This design was run with a modified .lib file in place of the original IHP SG13G2 PDK's. Gate delays, capacitances and power were changed (see the excerpt below), so these are not the results of the original IHP SG13G2. The PDK's .lef, .gds and wire RC files are unchanged.

**config.mk**
```make
export PLATFORM = ihp-sg13g2
export DESIGN_NAME = sys_control_tx
export DESIGN_NICKNAME = d
export VERILOG_FILES = /design/src/rtl/sys_control_tx_pkg.sv /design/src/rtl/sys_control_tx.sv
export SDC_FILE = /design/constraint.sdc
export NUM_CORES = 1
export LEC_CHECK = 0
export BUFFER_PORTS_ARGS = -buffer_cell sg13g2_buf_2
export CORE_AREA = 24 24 110 113
export CTS_CLUSTER_DIAMETER = 50
export DETAILED_ROUTE_END_ITERATION = 12
export DIE_AREA = 0 0 134 137
export LIB_FILES = /design/modified/sg13g2_stdcell_typ_1p20V_25C.lib
export PLACE_DENSITY = 0.84
export SYNTH_ARGS = -nofsm -noshare
export SYNTH_HDL_FRONTEND = slang
export SYNTH_SLANG_ARGS = --single-unit
export TNS_END_PERCENT = 1
```
**constraint.sdc**
```tcl
create_clock -name clk -period 1.5 [get_ports clk]
set_input_delay 0.15 -clock clk [delete_from_list [all_inputs] [get_ports clk]]
set_output_delay 0.15 -clock clk [all_outputs]
set_load 0.005 [all_outputs]
```
**src/rtl/sys_control_tx_pkg.sv**
```systemverilog
// Shared definitions for the sys-control TX return path: FSM encodings and
// the command bytes agreed with the RX-side controller.
package sys_control_tx_pkg;

    typedef enum logic [1:0] {
        ST_IDLE    = 2'd0,
        ST_SEND    = 2'd1,
        ST_WAIT_HI = 2'd2,
        ST_WAIT_LO = 2'd3
    } tx_state_e;

    // Command bytes decoded by the RX controller; kept beside the TX encodings.
    localparam logic [7:0] CMD_AA = 8'hAA;
    localparam logic [7:0] CMD_BB = 8'hBB;
    localparam logic [7:0] CMD_CC = 8'hCC;
    localparam logic [7:0] CMD_DD = 8'hDD;

endpackage

```
**src/rtl/sys_control_tx.sv**
```systemverilog
// Serialises RF (1 byte) and ALU (2 byte) results into a byte stream for
// uart_tx, pacing each byte against the UART busy flag.
module sys_control_tx
    import sys_control_tx_pkg::*;
#(
    parameter int WIDTH         = 8,
    parameter int ALU_MSB_FIRST = 0,
    parameter int BUSY_TIMEOUT  = 15
) (
    input  logic               clk,
    input  logic               reset_n,
    input  logic               rf_send_in,
    input  logic [WIDTH-1:0]   rf_send_data_in,
    input  logic               alu_send_in,
    input  logic [2*WIDTH-1:0] alu_send_data_in,
    input  logic               uart_tx_busy_in,
    output logic [WIDTH-1:0]   uart_tx_data_out,
    output logic               uart_tx_data_valid_out,
    output logic               tx_idle_out,
    output logic               overflow_err_out
);

    localparam int TW = $clog2(BUSY_TIMEOUT + 1);

    // Handshake: uart_tx_data_valid_out is a one-cycle load strobe, raised
    // only in SEND while busy is low; uart_tx_data_out is held from SEND entry.
    tx_state_e          state, state_nxt;
    logic               rf_full, alu_full;
    logic [WIDTH-1:0]   rf_slot;
    logic [2*WIDTH-1:0] alu_slot;
    logic [WIDTH-1:0]   byte_reg, hi_reg;
    logic [1:0]         count;
    logic [TW-1:0]      tmo_cnt;
    logic               rf_take, alu_take, load_next, send_fire, tmo_inc;

    always_comb begin
        state_nxt = state;
        rf_take   = 1'b0;
        alu_take  = 1'b0;
        load_next = 1'b0;
        send_fire = 1'b0;
        tmo_inc   = 1'b0;
        case (state)
            ST_IDLE: begin
                if (rf_full) begin
                    rf_take   = 1'b1;
                    state_nxt = ST_SEND;
                end else if (alu_full) begin
                    alu_take  = 1'b1;
                    state_nxt = ST_SEND;
                end
            end
            ST_SEND: begin
                if (!uart_tx_busy_in) begin
                    send_fire = 1'b1;
                    state_nxt = ST_WAIT_HI;
                end
            end
            ST_WAIT_HI: begin
                tmo_inc = 1'b1;
                // A UART that never reports busy is treated as having taken the byte.
                if (uart_tx_busy_in || (tmo_cnt == TW'(BUSY_TIMEOUT - 1)))
                    state_nxt = ST_WAIT_LO;
            end
            ST_WAIT_LO: begin
                if (!uart_tx_busy_in) begin
                    if (count != 2'd0) begin
                        load_next = 1'b1;
                        state_nxt = ST_SEND;
                    end else begin
                        state_nxt = ST_IDLE;
                    end
                end
            end
            default: state_nxt = ST_IDLE;
        endcase
    end

    always_ff @(posedge clk or negedge reset_n) begin
        if (!reset_n) begin
            state            <= ST_IDLE;
            rf_full          <= 1'b0;
            alu_full         <= 1'b0;
            rf_slot          <= '0;
            alu_slot         <= '0;
            byte_reg         <= '0;
            hi_reg           <= '0;
            count            <= 2'd0;
            tmo_cnt          <= '0;
            overflow_err_out <= 1'b0;
        end else begin
            state <= state_nxt;

            // The FSM's clear lands first, so a pulse in the same cycle is accepted.
            if (rf_take) rf_full <= 1'b0;
            if (rf_send_in) begin
                if (rf_full && !rf_take) begin
                    overflow_err_out <= 1'b1;
                end else begin
                    rf_slot <= rf_send_data_in;
                    rf_full <= 1'b1;
                end
            end

            if (alu_take) alu_full <= 1'b0;
            if (alu_send_in) begin
                if (alu_full && !alu_take) begin
                    overflow_err_out <= 1'b1;
                end else begin
                    alu_slot <= alu_send_data_in;
                    alu_full <= 1'b1;
                end
            end

            if (rf_take) begin
                byte_reg <= rf_slot;
                count    <= 2'd1;
            end else if (alu_take) begin
                if (ALU_MSB_FIRST != 0) begin
                    byte_reg <= alu_slot[2*WIDTH-1:WIDTH];
                    hi_reg   <= alu_slot[WIDTH-1:0];
                end else begin
                    byte_reg <= alu_slot[WIDTH-1:0];
                    hi_reg   <= alu_slot[2*WIDTH-1:WIDTH];
                end
                count <= 2'd2;
            end else if (load_next) begin
                byte_reg <= hi_reg;
            end

            if (send_fire) begin
                count   <= count - 2'd1;
                tmo_cnt <= '0;
            end else if (tmo_inc) begin
                tmo_cnt <= tmo_cnt + TW'(1);
            end
        end
    end

    assign uart_tx_data_out       = byte_reg;
    assign uart_tx_data_valid_out = (state == ST_SEND) && !uart_tx_busy_in;
    assign tx_idle_out            = (state == ST_IDLE) && !rf_full && !alu_full;

endmodule

```
**ihp-sg13g2_excerpts/config.mk**
```make
# Some lines of ihp-sg13g2/config.mk
# The design's config.mk overrides what is set with ?=.
export DONT_USE_CELLS += \
sg13g2_lgcp_1 \
sg13g2_sighold \
sg13g2_slgcp_1 \
sg13g2_dfrbp_2
export IO_PLACER_V ?= Metal2
export IO_PLACER_H ?= Metal3
export CORE_MARGIN ?= 17.5
export PLACE_DENSITY ?= 0.65
export MIN_ROUTING_LAYER    ?= Metal2
export MAX_ROUTING_LAYER    ?= Metal5
```
**ihp-sg13g2_excerpts/tech.lef**
```lef
# Some lines of ihp-sg13g2/lef/sg13g2_tech.lef
LAYER Metal2
  TYPE ROUTING ;
  DIRECTION VERTICAL ;
  PITCH 0.48 ;
  WIDTH 0.20 ;
END Metal2
LAYER Metal3
  TYPE ROUTING ;
  DIRECTION HORIZONTAL ;
  PITCH 0.42 ;
  WIDTH 0.20 ;
END Metal3
LAYER Metal4
  TYPE ROUTING ;
  DIRECTION VERTICAL ;
  PITCH 0.48 ;
  WIDTH 0.20 ;
END Metal4
LAYER Metal5
  TYPE ROUTING ;
  DIRECTION HORIZONTAL ;
  PITCH 0.42 ;
  WIDTH 0.20 ;
END Metal5
# Some lines of ihp-sg13g2/lef/sg13g2_stdcell.lef
SITE CoreSite
  CLASS CORE ;
  SIZE 0.48 BY 3.78 ;
END CoreSite
```
**ihp-sg13g2_excerpts/setRC.tcl**
```tcl
# Some lines of ihp-sg13g2/setRC.tcl
# Resistance in kohm and capacitance in pF, per um of wire. Final timing uses extracted values instead.
set_layer_rc -layer Metal2 -resistance 2.53519E-03 -capacitance 1.69121E-04
set_layer_rc -layer Metal3 -resistance 1.54329E-03 -capacitance 1.82832E-04
set_layer_rc -layer Metal4 -resistance 6.31424E-04 -capacitance 1.66454E-04
set_layer_rc -layer Metal5 -resistance 6.84051E-04 -capacitance 8.57431E-05
set_wire_rc -signal -resistance 2.07259E-03 -capacitance 1.73072E-04
set_wire_rc -clock -resistance 2.48603E-03 -capacitance 1.44812E-04
```
**ihp-sg13g2_excerpts/modified/cells.lib**
```liberty
/* Modified .lib (not the original IHP SG13G2 values) */
/* An excerpt, not the whole library; the values are the modified ones that the flow read. Cells:
   for some kinds of gate, the type with the most instances after synthesis (run 1). It also covers
   part of the worst setup path after layout (run 1). Some of that path's arcs have their delay
   table, with only the index points near the path's slews and loads. Where several tables fit an
   arc's edges, the slowest sets its delay; tables that set no delay on this path are left out.
   Further tables are examples, with their first few index points only. Other cells, attributes and
   tables are omitted. */
/* /design/modified/sg13g2_stdcell_typ_1p20V_25C.lib (modified) */
library (sg13g2_stdcell_typ_1p20V_25C) {
  delay_model : table_lookup;
  capacitive_load_unit (1,pf);
  leakage_power_unit : "1pW";
  time_unit : "1ns";
  voltage_unit : "1V";
  nom_voltage : 1.2;
  power_lut_template (POWER_7x7ds1) {
    variable_1 : input_transition_time;
    variable_2 : total_output_net_capacitance;
  }
  lu_table_template (TIMING_DELAY_7x7ds1) {
    variable_1 : input_net_transition;
    variable_2 : total_output_net_capacitance;
  }
  power_lut_template (passive_POWER_7x1ds1) {
    variable_1 : input_transition_time;
  }
  cell (sg13g2_a21oi_1) {
    area : 9.072;
    cell_leakage_power : 209.493;
    pin (Y) {
      direction : "output";
      function : "!((A1*A2)+B1)";
      timing () {
        related_pin : "A1";
        timing_sense : negative_unate;
        timing_type : combinational;
        cell_rise (TIMING_DELAY_7x7ds1) {
          index_1 ("0.0186, 0.0966");
          index_2 ("0.001, 0.0234");
          values ( \
            "0.0304916, 0.116157", \
            "0.0472211, 0.137255" \
          );
        }
      }
    }
    pin (A1) {
      direction : "input";
      capacitance : 0.00277281;
    }
    pin (A2) {
      direction : "input";
      capacitance : 0.00280553;
    }
    pin (B1) {
      direction : "input";
      capacitance : 0.00264803;
    }
  }
  cell (sg13g2_and3_1) {
    area : 12.7008;
    cell_leakage_power : 231.726;
    pin (X) {
      direction : "output";
      function : "(A*B*C)";
      timing () {
        related_pin : "A";
        timing_sense : positive_unate;
        timing_type : combinational;
        cell_rise (TIMING_DELAY_7x7ds1) {
          index_1 ("0.0186, 0.0966");
          index_2 ("0.001, 0.0234");
          values ( \
            "0.0809104, 0.148957", \
            "0.10953, 0.178036" \
          );
        }
      }
    }
    pin (A) {
      direction : "input";
      capacitance : 0.00192715;
    }
    pin (B) {
      direction : "input";
      capacitance : 0.00191095;
    }
    pin (C) {
      direction : "input";
      capacitance : 0.00191708;
    }
  }
  cell (sg13g2_buf_1) {
    area : 7.2576;
    cell_leakage_power : 209.602;
    pin (X) {
      direction : "output";
      function : "A";
      timing () {
        related_pin : "A";
        timing_sense : positive_unate;
        timing_type : combinational;
        cell_fall (TIMING_DELAY_7x7ds1) {
          index_1 ("0.0186, 0.0966, 0.174");
          index_2 ("0.039, 0.0648");
          values ( \
            "0.115647, 0.162136", \
            "0.143439, 0.189965", \
            "0.160803, 0.207453" \
          );
        }
      }
    }
    pin (A) {
      direction : "input";
      capacitance : 0.00255763;
    }
  }
  cell (sg13g2_dfrbpq_1) {
    area : 48.9888;
    cell_leakage_power : 745.353;
    pin (Q) {
      direction : "output";
      function : "IQ";
      timing () {
        related_pin : "CLK";
        timing_sense : non_unate;
        timing_type : rising_edge;
        cell_fall (TIMING_DELAY_7x7ds1) {
          index_1 ("0.0186, 0.0966");
          index_2 ("0.0234, 0.039");
          values ( \
            "0.167294, 0.194985", \
            "0.197482, 0.225282" \
          );
        }
      }
    }
    pin (CLK) {
      direction : "input";
      capacitance : 0.00276968;
      internal_power () {
        rise_power (passive_POWER_7x1ds1) {
          index_1 ("0.0186, 0.0966");
          values ( \
            "0.0140294, 0.0135388" \
          );
        }
      }
    }
    pin (D) {
      direction : "input";
      capacitance : 0.00141962;
    }
    pin (RESET_B) {
      direction : "input";
      capacitance : 0.00508666;
    }
    ff (IQ,IQN) {
      clear : "RESET_B'";
      clocked_on : "CLK";
      next_state : "D";
    }
  }
  cell (sg13g2_inv_1) {
    area : 5.4432;
    cell_leakage_power : 144.907;
    pin (Y) {
      direction : "output";
      function : "!(A)";
      timing () {
        related_pin : "A";
        timing_sense : negative_unate;
        timing_type : combinational;
        cell_rise (TIMING_DELAY_7x7ds1) {
          index_1 ("0.0186, 0.0966");
          index_2 ("0.001, 0.0234");
          values ( \
            "0.0222099, 0.0916887", \
            "0.0430201, 0.137569" \
          );
        }
      }
    }
    pin (A) {
      direction : "input";
      capacitance : 0.00243733;
    }
  }
  cell (sg13g2_mux2_1) {
    area : 18.144;
    cell_leakage_power : 576.433;
    pin (X) {
      direction : "output";
      function : "(!S*A0)+(S*A1)";
      timing () {
        related_pin : "S";
        timing_sense : negative_unate;
        timing_type : combinational;
        when : "(A0 * !A1)";
        cell_rise (TIMING_DELAY_7x7ds1) {
          index_1 ("0.0186, 0.0966, 0.174");
          index_2 ("0.001, 0.0234");
          values ( \
            "0.106317, 0.17002", \
            "0.136954, 0.200752", \
            "0.156007, 0.219782" \
          );
        }
      }
      internal_power () {
        related_pin : "S";
        rise_power (POWER_7x7ds1) {
          index_1 ("0.0186, 0.0966, 0.174");
          index_2 ("0.001, 0.0234, 0.039");
          values ( \
            "0.00925831, 0.00964652, 0.00967457", \
            "0.00916514, 0.00953366, 0.00959323", \
            "0.00913331, 0.00942962, 0.00949246" \
          );
        }
      }
    }
    pin (A0) {
      direction : "input";
      capacitance : 0.00250249;
    }
    pin (A1) {
      direction : "input";
      capacitance : 0.00259615;
    }
    pin (S) {
      direction : "input";
      capacitance : 0.00454528;
    }
  }
  cell (sg13g2_nand2_2) {
    area : 10.8864;
    pin (Y) {
      direction : "output";
      function : "!(A*B)";
      timing () {
        related_pin : "B";
        timing_sense : negative_unate;
        timing_type : combinational;
        cell_fall (TIMING_DELAY_7x7ds1) {
          index_1 ("0.0966, 0.174");
          index_2 ("0.001, 0.0468");
          values ( \
            "0.0642382, 0.190571", \
            "0.0792135, 0.225907" \
          );
        }
      }
    }
    pin (A) {
      direction : "input";
      capacitance : 0.00598303;
    }
    pin (B) {
      direction : "input";
      capacitance : 0.00611305;
    }
  }
  cell (sg13g2_nand2b_1) {
    area : 9.072;
    cell_leakage_power : 311.256;
    pin (Y) {
      direction : "output";
      function : "!(!A_N*B)";
    }
    pin (A_N) {
      direction : "input";
      capacitance : 0.00239913;
    }
    pin (B) {
      direction : "input";
      capacitance : 0.00323715;
    }
  }
  cell (sg13g2_nor3_1) {
    area : 9.072;
    cell_leakage_power : 267.186;
    pin (Y) {
      direction : "output";
      function : "!(A+B+C)";
      timing () {
        related_pin : "A";
        timing_sense : negative_unate;
        timing_type : combinational;
        cell_rise (TIMING_DELAY_7x7ds1) {
          index_1 ("0.0186, 0.0966");
          index_2 ("0.001, 0.0234");
          values ( \
            "0.0690899, 0.248042", \
            "0.092106, 0.272686" \
          );
        }
      }
    }
    pin (A) {
      direction : "input";
      capacitance : 0.00255933;
    }
    pin (B) {
      direction : "input";
      capacitance : 0.00256892;
    }
    pin (C) {
      direction : "input";
      capacitance : 0.00246395;
    }
  }
  cell (sg13g2_o21ai_1) {
    area : 9.072;
    cell_leakage_power : 353.326;
    pin (Y) {
      direction : "output";
      function : "!((A1+A2)*B1)";
      timing () {
        related_pin : "A2";
        timing_sense : negative_unate;
        timing_type : combinational;
        cell_rise (TIMING_DELAY_7x7ds1) {
          index_1 ("0.0186, 0.0966");
          index_2 ("0.001, 0.0234, 0.039");
          values ( \
            "0.0608232, 0.225019, 0.336685", \
            "0.0914133, 0.262072, 0.374105" \
          );
        }
      }
      internal_power () {
        related_pin : "B1";
        rise_power (POWER_7x7ds1) {
          index_1 ("0.0186, 0.0966");
          index_2 ("0.001, 0.0234, 0.039");
          values ( \
            "0.00160531, 0.00209212, 0.00208489", \
            "0.00145993, 0.00186839, 0.00190533" \
          );
        }
      }
    }
    pin (A1) {
      direction : "input";
      capacitance : 0.00289953;
    }
    pin (A2) {
      direction : "input";
      capacitance : 0.00287292;
    }
    pin (B1) {
      direction : "input";
      capacitance : 0.00276028;
    }
  }
  cell (sg13g2_or2_1) {
    area : 9.072;
    cell_leakage_power : 167.747;
    pin (X) {
      direction : "output";
      function : "(A+B)";
      timing () {
        related_pin : "B";
        timing_sense : positive_unate;
        timing_type : combinational;
        cell_fall (TIMING_DELAY_7x7ds1) {
          index_1 ("0.0186, 0.0966, 0.174");
          index_2 ("0.0234, 0.039");
          values ( \
            "0.0965088, 0.119457", \
            "0.117517, 0.140673", \
            "0.132995, 0.1563" \
          );
        }
      }
    }
    pin (A) {
      direction : "input";
      capacitance : 0.00291312;
    }
    pin (B) {
      direction : "input";
      capacitance : 0.0027106;
    }
  }
  cell (sg13g2_xnor2_1) {
    area : 14.5152;
    cell_leakage_power : 520.028;
    pin (Y) {
      direction : "output";
      function : "!(A^B)";
      timing () {
        related_pin : "A";
        timing_sense : non_unate;
        timing_type : combinational;
        cell_rise (TIMING_DELAY_7x7ds1) {
          index_1 ("0.0186, 0.0966");
          index_2 ("0.001, 0.0234");
          values ( \
            "0.0337256, 0.115577", \
            "0.0508014, 0.135521" \
          );
        }
      }
    }
    pin (A) {
      direction : "input";
      capacitance : 0.00432878;
    }
    pin (B) {
      direction : "input";
      capacitance : 0.003918;
    }
  }
}
```
The following results are with the modified .lib, not the original.
Word-level counts from Yosys, hierarchy flattened
Index checks and enable logic that the tools add are counted. W data, S select, Z words.

Logic and storage cells: 79. Register bits: 51.

Reduce and logical (&&, ||, !) cells: 20. $add $sub $neg: 2. Multiplexer cells: 36. Eq/ne operators: 8. Bitwise logic cells: 3.

Operator list (number): $mux W8 (3); $mux W1 (22); $mux W2 (8); $mux W4 (2); $pmux W2 S4 (1); $ne A2 B2 Y1 const B (3); $reduce_and A2 Y1 (3); $reduce_bool A3 Y1 (2); $logic_and A1 B1 Y1 (5); $logic_not A1 Y1 (5); $add A4 B1 Y4 const B (1); $eq A2 B2 Y1 const B (2); $eq A4 B4 Y1 const B (1); $reduce_and A4 Y1 (1); $reduce_bool A2 Y1 (2); $ne A3 B3 Y1 const B (1); $not A1 Y1 (3); $eq A2 B1 Y1 const B (1); $logic_not A2 Y1 (1); $sub A2 B1 Y2 const B (1); $logic_or A1 B1 Y1 (1).

Logic depth before layout (Yosys ltp)
Gate-level depths: netlist (run 1).

Word-level depth: 8. Mapped depth: 5.

Worst setup path before layout (run 1)
No wires, ideal clock.

Kind: reg-to-reg. From: register state[0]. To: register alu_slot[10]. Arrival: 0.762 ns. Clock period less this slack: 0.856 ns. Path slack: 0.644 ns. Cell stages (with the launch flop): 6. Required time: 1.406 ns. Cell sequence: dfrbpq_1 > or2_1 > o21ai_1 > nand2_2 > buf_4 > mux2_1.

Cells in the longest elaborated chain, start to end: 6.

Ends and longest elaborated chain: from (decl) (line sys_control_tx.sv:27) `tx_state_e state, state_nxt;`; from (signal assigned) (line sys_control_tx.sv:92) `state <= state_nxt;`; $logic_not A2 Y1 (line sys_control_tx.sv:43) `case (state)`; $mux W1 (line sys_control_tx.sv:43); $logic_not A1 Y1 (line sys_control_tx.sv:107) `if (alu_full && !alu_take) begin`; $logic_and A1 B1 Y1 (line sys_control_tx.sv:107); $not A1 Y1 (no line); $reduce_and A2 Y1 (no line); to (signal assigned) (line sys_control_tx.sv:110) `alu_slot <= alu_send_data_in;`; to (decl) (line sys_control_tx.sv:30) `logic [2*WIDTH-1:0] alu_slot;`.

Every way passes these cells. A chain may end at the register's enable or synchronous reset.

Final worst setup path (run 1)
From: register state[0]. To: register alu_slot[14].

Same word-level chain as after synthesis.

Use of the excerpt's cells after synthesis (run 1)
Instances and area: dfrbpq_1 (number 51, total area 2498.4 µm²); mux2_1 (number 41, total area 743.9 µm²); o21ai_1 (number 18, total area 163.3 µm²); nor3_1 (number 12, total area 108.9 µm²); a21oi_1 (number 11, total area 99.8 µm²); nand2b_1 (number 11, total area 99.8 µm²); inv_1 (number 11, total area 59.9 µm²); or2_1 (number 9, total area 81.6 µm²); buf_1 (number 9, total area 65.3 µm²); and3_1 (number 2, total area 25.4 µm²); xnor2_1 (number 1, total area 14.5 µm²); nand2_2 (number 1, total area 10.9 µm²); types not in the excerpt (10) (number 30, total area 301.2 µm²); total (number 207, total area 4272.9 µm²).

Cell delays on the worst setup path of the routed design (run 1)
Loads are pin plus wire capacitance. Wire resistance can move a delay away from a plain table lookup.

Kind: reg-to-reg. Clock arrival at the launching flip-flop: 0.1864 ns.

Arcs: dfrbpq_1 (pins CLK to Q, edges rise to fall, input wire delay 0.0000 ns, input slew 0.0372 ns, load capacitance 0.0283 pF, cell delay 0.1831 ns); or2_1 (pins B to X, edges fall to fall, input wire delay 0.0004 ns, input slew 0.0740 ns, load capacitance 0.0258 pF, cell delay 0.1148 ns); o21ai_1 (pins A2 to Y, edges fall to rise, input wire delay 0.0004 ns, input slew 0.0590 ns, load capacitance 0.0109 pF, cell delay 0.1505 ns); nand2_2 (pins B to Y, edges rise to fall, input wire delay 0.0001 ns, input slew 0.1460 ns, load capacitance 0.0319 pF, cell delay 0.1672 ns); buf_1 (pins A to X, edges fall to fall, input wire delay 0.0006 ns, input slew 0.1311 ns, load capacitance 0.0410 pF, cell delay 0.1546 ns); mux2_1 (pins S to X, edges fall to rise, input wire delay 0.0004 ns, input slew 0.1072 ns, load capacitance 0.0023 pF, cell delay 0.1432 ns).

Arrival: 1.1016 ns. Required time: 1.5941 ns. Path slack: 0.4925 ns.

The following results are with the modified .lib, not the original.
==> metrics.cfg, run 1 <==
[synthesis]
synth_cell_type_count = 22
ys.flop_type = dfrbpq_1
synth.most_common_cell = dfrbpq_1
synth_common_cells = 51 x dfrbpq_1, 41 x mux2_1, 18 x o21ai_1, 12 x nor3_1
syn_inst = 207
synthesis.nets = 236
synth_top_area_share_pct = 58.5
syn_area_per_cell_um2 = 20.6
synth.area.top_cells = dfrbpq_1 58%, mux2_1 17%, o21ai_1 3.8%
synth_warnings = 1
yosys_register_bits = 51
syn-cell-area_um2 = 4270
yosysTopAreaCell = dfrbpq_1
synth_seq_area_share_pct = 58.5

[cts]
cts_resized = 0
clock_latency_ns = 0.19
cts_root_buf = buf_4
cts_sinks = 51
clk_pin_slew_ns = 0.04
tritoncts = built
cts_buffer_depth = 2
h-tree-depth = 3
holdBufCountCts = 0
cts_setup_buffers = 0
cts_buffers = 9

[place]
dp_hpwl_mm = 5.19
place_congestion = 0.493
place_ws_ns = 0.504
post_dp_cell_area_um2 = 4710
placedCellCount = 259
portBuffers = 39

[timing]
fin_crit_sh_pct = 67.2
holdWs_ns = 0.0946
maxSlewViolCount = 0
fin_ws_ns = 0.493
skew_ns = 0.00503
worstMarginPinSlew_ns = 0.184
worst_slew_margin_rel_pct = 92.6
fanout_violations = 0
rsz0062_at_grt = false
final_hold_viol_count = 0
setup-violations-final = 0
setup_tns_ns = 0
min_period_ns = 1.01
max_clock_freq_ghz = 0.993

[power]
vdd.ir_drop.worst_v = 0.00695
p_leak_nw = 318
p_per_area_nw_per_um2 = 1030

[finish]
area_growth_pct = 14.4
largest_register_ffs = 16
stdcell_area_um2 = 4890
drive_gt1_share_pct = 20.1
num_antenna_cells = 0
regMostFlops = alu_slot
instances_no_fill = 273
nets = 299

[drt]
via_per_inst = 5.92
post_drt_wl_per_cell_um = 24.2
ant_nets = 0
drc = 0
firstDrtPassIters = 4
drt_iter0_drc = 95
wl_mm = 6.60
via_count = 1615

[critical_path]
crit_path_start = state[0]$_DFFE_PN0P_
cp_slowest_cell = dfrbpq_1
worstPathRequired_ns = 1.59
cp_max_fo = 8
crit_chain = or2_1, o21ai_1, nand2_2, buf_1, mux2_1
rrSetupSlack_ns = 0.49
arrival_ns = 1.10
crit_type = flop to flop
r2r_start = state[0]$_DFFE_PN0P_
crit_path_end_kind = flop
cpPeakStageDelay_ns = 0.18
startpoint_type = flop

[grt]
grt_overflow = 0
metal2_usage_pct = 12.5
grt_pass1_vias = 1713
grt_max_degree = 9
grtUsageTotal_pct = 5.23
use_metal4_pct = 0
grt_use_metal3_pct = 8.71
grt_pass1_wl_mm = 10.6
grt_antenna_before_repair = 0
top_usage_layer = Metal2

[outcome]
status = finished clean

[floorplan]
die_y_um = 137
die_area_um2 = 18400
core_um2 = 7150
pin_count = 40
row_count = 22
start_util_pct = 59.8
n_tap_cell = 0
die_w_um = 134

[min_path]
hold_path.class = input pin to flop
hp-start = rf_send_in

[flow_run]
max_cap_violations = 0

power by group:
group / internal, mW / total [mW] / switching, mW
sequential: 3.25 / 3.47 / 0.217
combinational: 0.606 / 1.00 / 0.395
clock: 0.285 / 0.571 / 0.286
total: 4.15 / 5.04 / 0.899
kinds of logic (layout without fill, tap and decap cells):
logic type | Yosys count | in the layout | synth area share, %
buffers and inverters | 21 | 87 | 3.27
muxes | 41 | 41 | 17.4
xor gates and xnor gates | 1 | 1 | 0.340
and+or+nand+nor | 55 | 55 | 11.3
AOI/OAI and AO/OA | 38 | 38 | 9.17
DFF | 51 | 51 | 58.5
final timing paths:
check	end	depth (start not counted)
worst max-delay path	alu_slot[14]$_DFFE_PN0P_	5
min in group asynchronous	alu_slot[8]$_DFFE_PN0P_	1
worst min register to register	tmo_cnt[3]$_DFFE_PN0P_	2
max in group asynchronous	tmo_cnt[3]$_DFFE_PN0P_	3
worst min-delay path	rf_full$_DFF_PN0_	2
worst max register to register	alu_slot[14]$_DFFE_PN0P_	5
area by class of cell:
type / count / area, µm²
sequential: 51 / 2500
fill: 330 / 2260
multi-input combinational: 135 / 1630
timing repair buffer: 62 / 521
clock buffer: 14 / 176
inverter: 11 / 59.9
worst max-delay path: cells and delay by family (launching register included):
kind,cells,cell delay [ns]
and+or+nand+nor,2,0.28
DFF,1,0.18
AOI/OAI and AO/OA,1,0.15
buffers and inverters,1,0.15
muxes,1,0.14
cell usage in the layout (no fill, tap or decap), types with 8 or more instances in the layout:
| master | netlist | routed |
|---|---|---|
| dfrbpq_1 | 51 | 51 |
| buf_2 | 0 | 44 |
| mux2_1 | 41 | 41 |
| buf_1 | 9 | 23 |
| o21ai_1 | 18 | 18 |
| nor3_1 | 12 | 12 |
| nand2b_1 | 11 | 11 |
| inv_1 | 11 | 11 |
| a21oi_1 | 11 | 11 |
| nor2_1 | 10 | 10 |
| or2_1 | 9 | 9 |
| buf_4 | 1 | 9 |
| a221oi_1 | 8 | 8 |
metrics by stage:
stage / utilization, % / power [mW]
2_1_floorplan: - / 4.19
3_3_place_gp: 66.0 / 4.47
3_5_place_dp: 66.0 / 4.50
4_1_cts: 68.4 / 5.07
5_1_grt: 68.4 / 5.28
6_report: 68.4 / 5.04
metal layers:
metal,up-vias,wire [µm]
Metal1,900,-
Metal2,697,3290
Metal3,18,3200
Metal4,0,100
Metal5,-,0
No activity file was read; power rests on OpenSTA's default activity.
==> inputs of run 2 (changes only) <==
--- a/config.mk
+++ b/config.mk
@@ -6,12 +6,12 @@
 export NUM_CORES = 1
 export LEC_CHECK = 0
 export BUFFER_PORTS_ARGS = -buffer_cell sg13g2_buf_2
-export CORE_AREA = 24 24 110 113
+export CORE_AREA = 24 24 113 116
 export CTS_CLUSTER_DIAMETER = 50
 export DETAILED_ROUTE_END_ITERATION = 12
-export DIE_AREA = 0 0 134 137
+export DIE_AREA = 0 0 137 140
 export LIB_FILES = /design/modified/sg13g2_stdcell_typ_1p20V_25C.lib
-export PLACE_DENSITY = 0.84
+export PLACE_DENSITY = 0.79
 export SYNTH_ARGS = -nofsm -noshare
 export SYNTH_HDL_FRONTEND = slang
 export SYNTH_SLANG_ARGS = --single-unit
==> constraint.sdc (replaced) <==
create_clock -name clk -period 1 [get_ports clk]
set_input_delay 0.1 -clock clk [delete_from_list [all_inputs] [get_ports clk]]
set_output_delay 0.1 -clock clk [all_outputs]
set_load 0.005 [all_outputs]
The following results are with the modified .lib, not the original.
==> run 2 against run 1 <==
First-iteration DRC count shrank 4.2%. Die area grew 4.5%. Global-route usage shrank 0.25 points. Via count grew 3.3%. Critical path depth is the same. Cell count grew 3.3%. Sequential share of layout area shrank 0.95 points. Worst hold slack lost 0.049 ns. Critical path type is now flop to output pin. Largest cell class unchanged.
==> metrics.cfg, run 2 (same netlist as run 1, synthesis figures left out) <==
[drt]
ant_nets = 0
post_drt_wl_per_cell_um = 24.1
drc = 0
via_count = 1668
firstDrtPassIters = 4
wl_mm = 6.81
drt-metal2-wl_mm = 3.38
via_per_inst = 5.91
wl_metal4_um = 127
wl_metal3_mm = 3.30
drt_iter0_drc = 91

[cts]
cts_buffers = 9
tritoncts = built
cts_sinks = 51
cts_resized = 0
cts_buffer_depth = 2
h-tree-depth = 3
clk_pin_slew_ns = 0.04
cts_root_buf = buf_4
clock_latency_ns = 0.19

[place]
dp_hpwl_mm = 5.55
place_ws_ns = 0.144
place_congestion = 0.480
portBuffers = 39

[flow_run]
max_cap_violations = 0

[finish]
final_common_cell = dfrbpq_1
area_growth_pct = 16.6
largest_register_ffs = 16
drive_gt1_share_pct = 22.0
regMostFlops = alu_slot
layout_common_cells = 51 x dfrbpq_1, 50 x buf_2, 41 x mux2_1
nets = 308
fill_cells = 379
multi_input_area_um2 = 1630
seqCellArea_um2 = 2500
num_antenna_cells = 0

[timing]
fin_ws_ns = 0.0925
skew_ns = 0.00465
fin_crit_sh_pct = 90.8
maxSlewViolCount = 0
worst_slew_margin_rel_pct = 92.1
min_period_ns = 0.908
max_clock_freq_ghz = 1.10
final_hold_viol_count = 0
setup_tns_ns = 0
rsz0062_at_grt = false
fanout_violations = 0
setup-violations-final = 0
worstMarginPinSlew_ns = 0.197

[floorplan]
n_tap_cell = 0
pin_count = 40
die_y_um = 140
start_util_pct = 55.3
die_area_um2 = 19200
die_w_um = 137
core_um2 = 7720
row_count = 23

[critical_path]
r2r-end = uart_tx_data_out[6]$_DFFE_PN0P_
crit_path_end_kind = output pin
startpoint_type = flop
worstPathRequired_ns = 0.90
cp_max_fo = 7
r2r_cells = 6
rrSetupSlack_ns = 0.13
crit_path_start = state[1]$_DFFE_PN0P_
arrival_ns = 0.81
crit_type = flop to output pin
endpoint = tx_idle_out
r2r_start = state[0]$_DFFE_PN0P_

[power]
p_per_area_nw_per_um2 = 1530
p_leak_nw = 368
vdd.ir_drop.worst_v = 0.0126

[min_path]
hold_path.class = input pin to flop

[grt]
grt_pass1_wl_mm = 10.8
grtUsageTotal_pct = 4.98
grt_overflow = 0
grt_max_degree = 9
grt_antenna_before_repair = 0
grt_pass1_vias = 1748

[outcome]
status = finished clean

run 2: cell count changes in the layout (fill, tap and decap cells not counted):
| cell | before | now |
|---|---|---|
| buf_8 | 0 | 1 |
| buf_1 | 23 | 25 |
| buf_2 | 44 | 50 |
run 2: worst min-delay path by stage:
stage	cells after the start	startpoint	end	slack, ns
6_report	2	rf_send_in	rf_full$_DFF_PN0_	0.05
5_1_grt	2	rf_send_in	rf_full$_DFF_PN0_	0.03
4_1_cts	2	rf_send_in	rf_full$_DFF_PN0_	0.04
3_5_place_dp	2	overflow_err_out$_DFF_PN0_	overflow_err_out$_DFF_PN0_	0.23
3_3_place_gp	2	overflow_err_out$_DFF_PN0_	overflow_err_out$_DFF_PN0_	0.23
2_1_floorplan	1	rf_send_in	rf_full$_DFF_PN0_	0.17
run 2: final cells by class:
type,count,share of cell area (%)
clock buffers,14,3.53
flip-flops and latches,51,50.1
repair buffers,71,12.3
multi-input cells,135,32.8
inverters,11,1.20
run 2: timing repair:
action	4_1_cts	5_1_grt
setup endpoints to repair	0	1
hold buffers	0	0
setup buffers	0	1
run 2: where the power goes:
group | switching, mW | internal (mW)
combinational | 0.650 | 0.952
sequential | 0.303 | 4.88
clock | 0.429 | 0.427
run 2: per-layer routing:
layer	GRT usage [%]	part of all wire [%]	vias up
Metal2	11.8	50	719
Metal3	8.49	48	30
Metal5	0	0	-
Metal4	0	1.9	0
Metal1	-	-	919
run 2: critical path: stages, from the launching register on:
cell	delay [ns]
dfrbpq_1	0.14
or2_1	0.07
buf_1	0.10
buf_1	0.10
nor3_1	0.12
buf_2	0.09
run 2: through the flow:
stage | total power, mW | hold WS (ns) | std cells | utilization, % | cell area, µm²
finish | 7.64 | 0.0460 | 282 | 64.5 | 4980
floorplan | 6.28 | 0.167 | 207 | - | 4270
CTS | 7.69 | 0.0411 | 281 | 64.4 | 4980
detailed placement | 6.84 | 0.231 | 267 | 62.2 | 4800
global placement | 6.77 | 0.227 | 267 | 62.2 | 4800
global route | 7.99 | 0.0324 | 282 | 64.5 | 4980
==> inputs of run 3 (changes only) <==
--- a/config.mk
+++ b/config.mk
@@ -6,10 +6,10 @@
 export NUM_CORES = 1
 export LEC_CHECK = 0
 export BUFFER_PORTS_ARGS = -buffer_cell sg13g2_buf_2
-export CORE_AREA = 24 24 113 116
+export CORE_AREA = 20 20 109 112
 export CTS_CLUSTER_DIAMETER = 50
 export DETAILED_ROUTE_END_ITERATION = 12
-export DIE_AREA = 0 0 137 140
+export DIE_AREA = 0 0 129 132
 export LIB_FILES = /design/modified/sg13g2_stdcell_typ_1p20V_25C.lib
 export PLACE_DENSITY = 0.79
 export SYNTH_ARGS = -nofsm -noshare
==> constraint.sdc (replaced) <==
create_clock -name clk -period 1 [get_ports clk]
set_input_delay 0.05 -clock clk [delete_from_list [all_inputs] [get_ports clk]]
set_output_delay 0.05 -clock clk [all_outputs]
set_load 0.005 [all_outputs]
The following results are with the modified .lib, not the original.
==> run 3 against run 2 <==
Critical path depth grew 1. Die area shrank 11%. Setup slack gained 0.012 ns. First-iteration DRC count shrank 26%. Critical path type is now flop to flop. Critical endpoint is now alu_slot[0]$_DFFE_PN0P_.
==> metrics.cfg, run 3 (same netlist as run 1, synthesis figures left out) <==
[grt]
grt_pass1_wl_mm = 10.4
top_usage_layer = Metal2
metal2_usage_pct = 13.1
grtUsageTotal_pct = 5.61
grt_antenna_before_repair = 0
use_metal4_pct = 0.0806
grt_overflow = 0
grt_use_metal3_pct = 9.57
grt_pass1_vias = 1734
grt_max_degree = 9

[cts]
cts_buffer_depth = 2
cts_sinks = 51
h-tree-depth = 3
cts_buffers = 9
clk_pin_slew_ns = 0.04
clock_latency_ns = 0.18
cts_root_buf = buf_4
tritoncts = built

[floorplan]
n_tap_cell = 0
pin_count = 40
start_util_pct = 55.3
core_um2 = 7720
row_count = 23
die_area_um2 = 17000
die_y_um = 132
die_w_um = 129

[critical_path]
arrival_ns = 0.98
worstPathRequired_ns = 1.09
crit_path_end_kind = flop
startpoint_type = flop
cp_max_fo = 8
crit_type = flop to flop
r2r-end = alu_slot[0]$_DFFE_PN0P_
crit_chain = or2_1, o21ai_1, nand2_2, buf_4, buf_2, mux2_1
cpPeakStageDelay_ns = 0.17
cp_slowest_cell = dfrbpq_1
r2r_cells = 6
r2r_start = state[1]$_DFFE_PN0P_
rrSetupSlack_ns = 0.10

[drt]
firstDrtPassIters = 4
via_count = 1664
ant_nets = 0
drt_iter0_drc = 67
post_drt_wl_per_cell_um = 23.3
wl_mm = 6.59
drc = 0
via_per_inst = 5.88

[place]
dp_hpwl_mm = 5.27
place_congestion = 0.503
portBuffers = 39
placedCellCount = 265

[power]
p_leak_nw = 370
vdd.ir_drop.worst_v = 0.0233
p_per_area_nw_per_um2 = 1520

[timing]
min_period_ns = 0.895
max_clock_freq_ghz = 1.12
fin_crit_sh_pct = 89.5
maxSlewViolCount = 0
worstMarginPinSlew_ns = 0.178
fanout_violations = 0
rsz0062_at_grt = false
setup_tns_ns = 0
final_hold_viol_count = 0
worst_slew_margin_rel_pct = 92.9
setup-violations-final = 0
skew_ns = 0.00470

[flow_run]
max_cap_violations = 0

[finish]
nets = 309
drive_gt1_share_pct = 21.9
layout_common_cells = 51 x dfrbpq_1, 49 x buf_2, 41 x mux2_1
final_common_cell = dfrbpq_1
num_antenna_cells = 0
instances_no_fill = 283
fill_cells = 376
largest_register_ffs = 16
area_growth_pct = 17.1
regMostFlops = alu_slot

[min_path]
hp-start = rf_send_data_in[4]
hold_path.class = input pin to flop
hold-path-cell-count = 2
min_to = rf_slot[4]$_DFFE_PN0P_

[outcome]
status = finished clean

==> run 3: cell count changes in the layout (fill, tap and decap cells not counted), sizes merged <==
cell | before | now
buf | 85 | 84
dlygate4sd3 | 0 | 2
==> run 3: worst max-delay path by stage <==
stage                         startpoint                  endpoint  cells after the start  slack (ns)
floorplan           state[0]$_DFFE_PN0P_  alu_slot[10]$_DFFE_PN0P_                      5        0.14
global placement    state[1]$_DFFE_PN0P_   alu_slot[6]$_DFFE_PN0P_                      5        0.11
detailed placement  state[1]$_DFFE_PN0P_     hi_reg[4]$_DFFE_PN0P_                      5        0.05
CTS                 state[1]$_DFFE_PN0P_     hi_reg[0]$_DFFE_PN0P_                      5        0.05
global route        state[1]$_DFFE_PN0P_               tx_idle_out                      5        0.02
finish              state[1]$_DFFE_PN0P_   alu_slot[0]$_DFFE_PN0P_                      6        0.10
==> run 3: layout make-up <==
cell class	count	area [µm²]	area share (%)
multi-input combinational	135	1630	32.7
sequential	51	2500	49.9
clock buffer	14	176	3.52
timing repair buffer	72	635	12.7
inverter	11	59.9	1.20
==> run 3: layer usage <==
| layer | share of wire, % | routed length (µm) |
|---|---|---|
| Metal2 | 50 | 3310 |
| Metal3 | 48 | 3160 |
| Metal4 | 1.8 | 118 |
| Metal5 | 0 | 0 |
==> run 3: timing repair <==
item | CTS | global route
setup buffers | 0 | 2
endpoints found under the setup margin | 0 | 17
hold endpoints to repair | 2 | 0
hold buffers | 2 | 0
resized for setup | 0 | 3
==> run 3: worst max-delay path, delay by kind of cell, from the launching register on <==
kind	cells	cell delay [ns]
muxes	1	0.13
DFF	1	0.17
buffers and inverters	2	0.18
AOI/OAI and AO/OA	1	0.15
and+or+nand+nor	2	0.16
==> run 3: power by group <==
| part | internal, mW | switching (mW) | total, mW |
|---|---|---|---|
| clock network | 0.427 | 0.423 | 0.851 |
| logic | 0.944 | 0.619 | 1.56 |
| registers | 4.88 | 0.308 | 5.19 |
| total | 6.25 | 1.35 | 7.60 |
==> run 3: metrics by stage <==
stage | area [µm²] | worst slack [ns] | util, % | hold WS, ns | power [mW]
final | 5000 | 0.105 | 64.8 | 0.0267 | 7.60
after global routing | 5000 | 0.0195 | 64.8 | 0.00387 | 7.94
after floorplan | 4270 | 0.144 | - | 0.117 | 6.28
after global placement | 4760 | 0.113 | 61.7 | 0.186 | 6.73
after CTS | 4970 | 0.0459 | 64.4 | 0.0166 | 7.65
after detailed placement | 4760 | 0.0530 | 61.7 | 0.182 | 6.80
